--- src/rtl/fetch_redirect_ctrl.sv ---
// Fetch PC owner for IF0: arbitrates next-PC sources, holds the PC across cache
// stalls while latching redirects, and emits front-end flush and stall-count.
module fetch_redirect_ctrl #(
    parameter int unsigned WORD     = 32,
    parameter logic [WORD-1:0] RESET_PC = WORD'(32'h1C000000),
    parameter int unsigned CNT_W    = 32
) (
    input  logic             clk,
    input  logic             rst,
    input  logic             Pre_Branch,
    input  logic [WORD-1:0]  Pre_PC,
    input  logic             EX_Branch,
    input  logic [WORD-1:0]  EX_PC,
    input  logic             Exc_Valid,
    input  logic [WORD-1:0]  Exc_PC,
    input  logic             PC_stall_from_ICache,
    input  logic             PC_stall_from_DCache,
    output logic [WORD-1:0]  PC_out,
    output logic             Flush_front,
    output logic             Redirect_pending,
    output logic [CNT_W-1:0] Stall_cnt
);

    typedef enum logic {
        RUN  = 1'b0,
        HOLD = 1'b1
    } state_t;

    // Ordered so that a numerically larger kind has higher priority.
    typedef enum logic [1:0] {
        K_NONE = 2'd0,
        K_PRE  = 2'd1,
        K_EX   = 2'd2,
        K_EXC  = 2'd3
    } kind_t;

    state_t          state;
    kind_t           pend_kind;
    logic [WORD-1:0] pend_tgt;

    logic            stall;
    kind_t           in_kind;
    logic [WORD-1:0] in_tgt;
    logic            hold_take;
    logic            flush_next;
    logic [WORD-1:0] pc_next;
    kind_t           pend_kind_next;
    logic [WORD-1:0] pend_tgt_next;

    assign stall = PC_stall_from_ICache | PC_stall_from_DCache;

    // Highest-priority live request this cycle.
    always_comb begin
        in_kind = K_NONE;
        in_tgt  = Pre_PC;
        if (Exc_Valid) begin
            in_kind = K_EXC;
            in_tgt  = Exc_PC;
        end else if (EX_Branch) begin
            in_kind = K_EX;
            in_tgt  = EX_PC;
        end else if (Pre_Branch) begin
            in_kind = K_PRE;
            in_tgt  = Pre_PC;
        end
    end

    // Next PC, next pending entry and flush decision for this cycle.
    always_comb begin
        pc_next        = PC_out;
        pend_kind_next = pend_kind;
        pend_tgt_next  = pend_tgt;
        hold_take      = (in_kind != K_NONE) && (in_kind >= pend_kind);
        if (stall) begin
            // PC frozen; latch a request only if it is at least as strong as what is waiting.
            if (hold_take) begin
                pend_kind_next = in_kind;
                pend_tgt_next  = in_tgt;
            end
        end else begin
            // Pending is always consumed or overridden once the stall is gone.
            pend_kind_next = K_NONE;
            if (Exc_Valid || EX_Branch) begin
                pc_next = in_tgt;
            end else if (pend_kind != K_NONE) begin
                pc_next = pend_tgt;
            end else if (Pre_Branch) begin
                pc_next = Pre_PC;
            end else begin
                pc_next = PC_out + WORD'(4);
            end
        end
        flush_next = ((in_kind == K_EXC) || (in_kind == K_EX)) && (!stall || hold_take);
    end

    // State register, PC, pending redirect, flush pulse and stall counter.
    always_ff @(posedge clk) begin
        if (!rst) begin
            state            <= RUN;
            PC_out           <= RESET_PC;
            pend_kind        <= K_NONE;
            pend_tgt         <= '0;
            Flush_front      <= 1'b0;
            Redirect_pending <= 1'b0;
            Stall_cnt        <= '0;
        end else begin
            case (state)
                RUN:     if (stall)  state <= HOLD;
                HOLD:    if (!stall) state <= RUN;
                default: state <= RUN;
            endcase
            PC_out           <= pc_next;
            pend_kind        <= pend_kind_next;
            pend_tgt         <= pend_tgt_next;
            Flush_front      <= flush_next;
            Redirect_pending <= (pend_kind_next != K_NONE);
            Stall_cnt        <= Stall_cnt + CNT_W'(stall);
        end
    end

endmodule

--- config.mk ---
export PLATFORM = asap7
export DESIGN_NAME = fetch_redirect_ctrl
export DESIGN_NICKNAME = d
export VERILOG_FILES = /design/src/rtl/fetch_redirect_ctrl.sv
export SDC_FILE = /design/constraint.sdc
export NUM_CORES = 1
export LEC_CHECK = 0
export BUFFER_PORTS_ARGS = -buffer_cell BUFx2_ASAP7_75t_R
export CORE_ASPECT_RATIO = 1.75
export CORE_MARGIN = 1
export CORE_UTILIZATION = 55
export CORNER = BC
export DETAILED_ROUTE_END_ITERATION = 10
export PLACE_DENSITY = 0.78
export SYNTH_ARGS = -nofsm -noshare
export SYNTH_HDL_FRONTEND = slang
export SYNTH_SLANG_ARGS = --single-unit
--- constraint.sdc ---
# times in ps, capacitances in fF
create_clock -name clk -period 320 [get_ports clk]
set_clock_uncertainty 5 [all_clocks]
set_input_delay 16 -clock clk [delete_from_list [all_inputs] [get_ports clk]]
set_output_delay 16 -clock clk [all_outputs]
set_load 2 [all_outputs]
==> summary.txt <==
Logic synthesis
  • Compound-gate portion of the synthesized area: 33.42%
  • Register bit total from synthesis: 100
  • Avg Inst Size Synth: 0.1221 µm²
  • Commonest cells in the netlist: DFFHQNx1, INVx1, AO21x1
  • Yosys warning count: 1
  • Xor and xnor area share after synthesis: 5.258%
  • Netlist Area Pre-Place: 88.73 µm²
  • Post-synthesis sequential area ratio: 32.86%
  • Share of the synthesized area in the top cell type: 32.86%
  • Cells after Synth: 727
  • Library cells used by synthesis: 26
  • Synthesized-area fraction occupied by adder cells: 0%
  • Count leader, synth: DFFHQNx1
  • Largest family of logic cells by synthesized area: compound AO/OA/AOI/OAI gates
  • Main area contributors after synthesis: DFFHQNx1, OA211x2, AO21x1
  • Largest area contributor in the netlist: DFFHQNx1
  • Simple-gate share of the synthesized area: 19.06%
  • Async set or reset register ratio after synthesis: 0%
  • Dominant synthesized flop cell: DFFHQNx1
  • Syn nets: 830

Clock tree
  • CTS Root Cell: BUFx4
  • Post-CTS sizing: 0
  • Worst-Skew Late Latency: 51 ps
  • Post-CTS Setup Bufs: 0
  • Reg clk slew, reported paths: 23 ps
  • CTS H-tree lvls: 3
  • CTS Buffer Depth: 2
  • CTS Buf Count: 9
  • CTS Sinks: 100
  • Post-cts hold buffer count: 78
  • CTS tree: done

Hold path
  • Worst hold path class: input pin to flip-flop
  • Hold_sp: EX_PC[11]

Power
  • Switching part of the total power: 28.85%
  • Reg power frac: 44.4%
  • IR drop worst, VDD: 3720 µV
  • LEAKAGE: 66.47 nW
  • Combinational Power Share: 25.3%
  • Int Power: 0.0008466 W
  • Net Switching: 0.0003432 W
  • Clock power frac: 30.3%
  • Power Dens Cells: 10800 mW/mm²

Worst setup path
  • Buf+Inv Stages, Crit Path: 0
  • Critical Path AT: 308 ps
  • Req. time, crit path: 360 ps
  • Crit Path Max Fanout: 8
  • Cell family with most CP delay: simple AND/OR/NAND/NOR gates
  • CP cell instances: OR4x1, OR5x1, OR5x1, OR5x1, XNOR2x2, AND2x2
  • Slowest CP cell: OR5x1
  • Reg-to-Reg Start: Stall_cnt[3]$_SDFF_PN0_
  • Crit start category: flip-flop
  • Kind of critical path: flip-flop to flip-flop
  • Crit path from: Stall_cnt[3]$_SDFF_PN0_
  • Crit path capture type: flip-flop
  • Delay of the slowest cell on the worst path: 53 ps
  • Top cell by count, worst path: OR5x1

Timing
  • Final Max Slew Viols: 0
  • Relative slew slack: 54.30%
  • Crit share post-route: 83.86%
  • Final setup vio count: 0
  • Final critical delay including setup and external delays: 268.4 ps
  • RSZ-0062 raised after global routing: no
  • Slew @ Worst Pin: 146.2 ps
  • Final Hold Viols: 0
  • Fmax: 3726 MHz
  • Setup TNS: 0 ps

Route
  • Wire per inst: 2.253 µm
  • Iter 0 DRT Violations: 253
  • Via/cell ratio: 7.591
  • Routed Antenna Nets: 0
  • Drt drc: 0
  • Vias: 8115
  • TritonRoute pass-1 iters: 4
  • Final WL: 2408 µm

Die
  • Die footprint: 218.1 µm²
  • Die width: 11.60 µm
  • Starting Density: 56.37%
  • Die Ht: 18.80 µm
  • I/O Pins: 169
  • Cell Rows: 61
  • Core area: 157.4 µm²

Run
  • Max-Cap Viols: 0

Placement
  • Detail Placement HPWL: 1699 µm
  • Port Buf Inserts: 168
  • GP Congestion: 0.5740
  • Placed Cells: 973
  • Placed inst area: 101.7 µm²

Global routing
  • Global route overflow: 0
  • GRT Util Overall: 13.12%
  • First-pass GRT wire length: 3731 µm
  • Largest net degree at the start of global routing: 83
  • Vias in the first global route: 7896

Layout
  • Final instance area: 110.2 µm²
  • Share of layout cells above drive strength 1: 46.25%
  • Final std cells w/o fill: 1069
  • Final net count: 1045
  • ANT cells: 0
  • Final Util: 69.98%
  • Area grow syn2layout: 24.15%

Run status
  • Status: complete, no violations
==> power groups by stage <==
stage | Combinational (W) | Clock (W) | Sequential (W)
3_5_place_dp | 0.000273 | 0 | 0.000546
2_1_floorplan | 0.000209 | 0 | 0.000543
6_report | 0.000302 | 0.000360 | 0.000528
4_1_cts | 0.000298 | 0.000359 | 0.000528
3_3_place_gp | 0.000269 | 0 | 0.000546
5_1_grt | 0.000312 | 0.000370 | 0.000530
==> worst min-delay path, delay by kind of cell <==
kind	cells	cell delay (ps)
AOI/OAI and AO/OA	3	43
buffers and inverters	1	10
==> routing by layer <==
| layer | vias to the layer above | wire length [µm] | GRT usage (%) |
|---|---|---|---|
| M1 | 3056 | - | - |
| M2 | 4272 | 707 | 24.89 |
| M3 | 654 | 1306 | 30.61 |
| M4 | 133 | 258 | 3.125 |
| M5 | 0 | 135 | 4.760 |
| M6 | 0 | 0 | 0 |
| M7 | - | 0 | 0 |
==> final cells by class <==
type | instances | area (µm²)
Sequential cell | 100 | 29.16
Multi-Input combinational cell | 475 | 51.23
Inverter | 95 | 4.155
Fill cell | 878 | 47.25
Timing Repair Buffer | 261 | 19.45
Clock buffer | 13 | 2.056
Tap cell | 122 | 3.558
Clock inverter | 3 | 0.5540
==> state kept, by name (all words and copies together), names as in the netlist <==
register,cells
Redirect_pending,1
Stall_cnt,32
Flush_front,1
pend_kind,2
pend_tgt,32
PC_out,32
==> final timing paths <==
| path | to | slack, ps | cells after the start |
|---|---|---|---|
| worst max-delay path | Stall_cnt[31]$_SDFF_PN0_ | 52 | 6 |
| worst min-delay path | PC_out[11]$_SDFFE_PN0N_ | 0.7 | 4 |
| worst max register to register | Stall_cnt[31]$_SDFF_PN0_ | 52 | 6 |
| worst min register to register | pend_kind[1]$_SDFF_PN0_ | 40 | 1 |
==> cell usage in the layout, fill, tap and decap left out, drive strengths merged, types with 10 or more instances in the layout <==
| cell type | count |
|---|---|
| OR4 | 15 |
| XNOR2 | 29 |
| AO21 | 81 |
| OAI21 | 21 |
| NAND2 | 38 |
| OA21 | 19 |
| OR3 | 44 |
| OR5 | 11 |
| DFFHQN | 100 |
| AO222 | 16 |
| INV | 97 |
| AO221 | 25 |
| BUF | 274 |
| AOI21 | 10 |
| OR2 | 12 |
| AND3 | 38 |
| OA211 | 62 |
| AO22 | 17 |
| AND2 | 23 |
==> logic make-up after synthesis <==
logic type | count (synthesis)
AOI/OAI and AO/OA | 259
buffers and inverters | 152
xor gates and xnor gates | 29
DFF | 100
and+or+nand+nor | 187
==> stage by stage <==
stage / setup slack [ps] / total power (W) / hold slack [ps]
CTS: 51.31 / 0.001184 / 0.009506
global route: 44.06 / 0.001211 / 0.4265
finish: 51.63 / 0.001190 / 0.6866
floorplan: 58.55 / 0.0007517 / 26.83
detailed placement: 48.31 / 0.0008191 / 39.23
global placement: 51.23 / 0.0008149 / 38.19
Power figures use the tool's default switching activity.
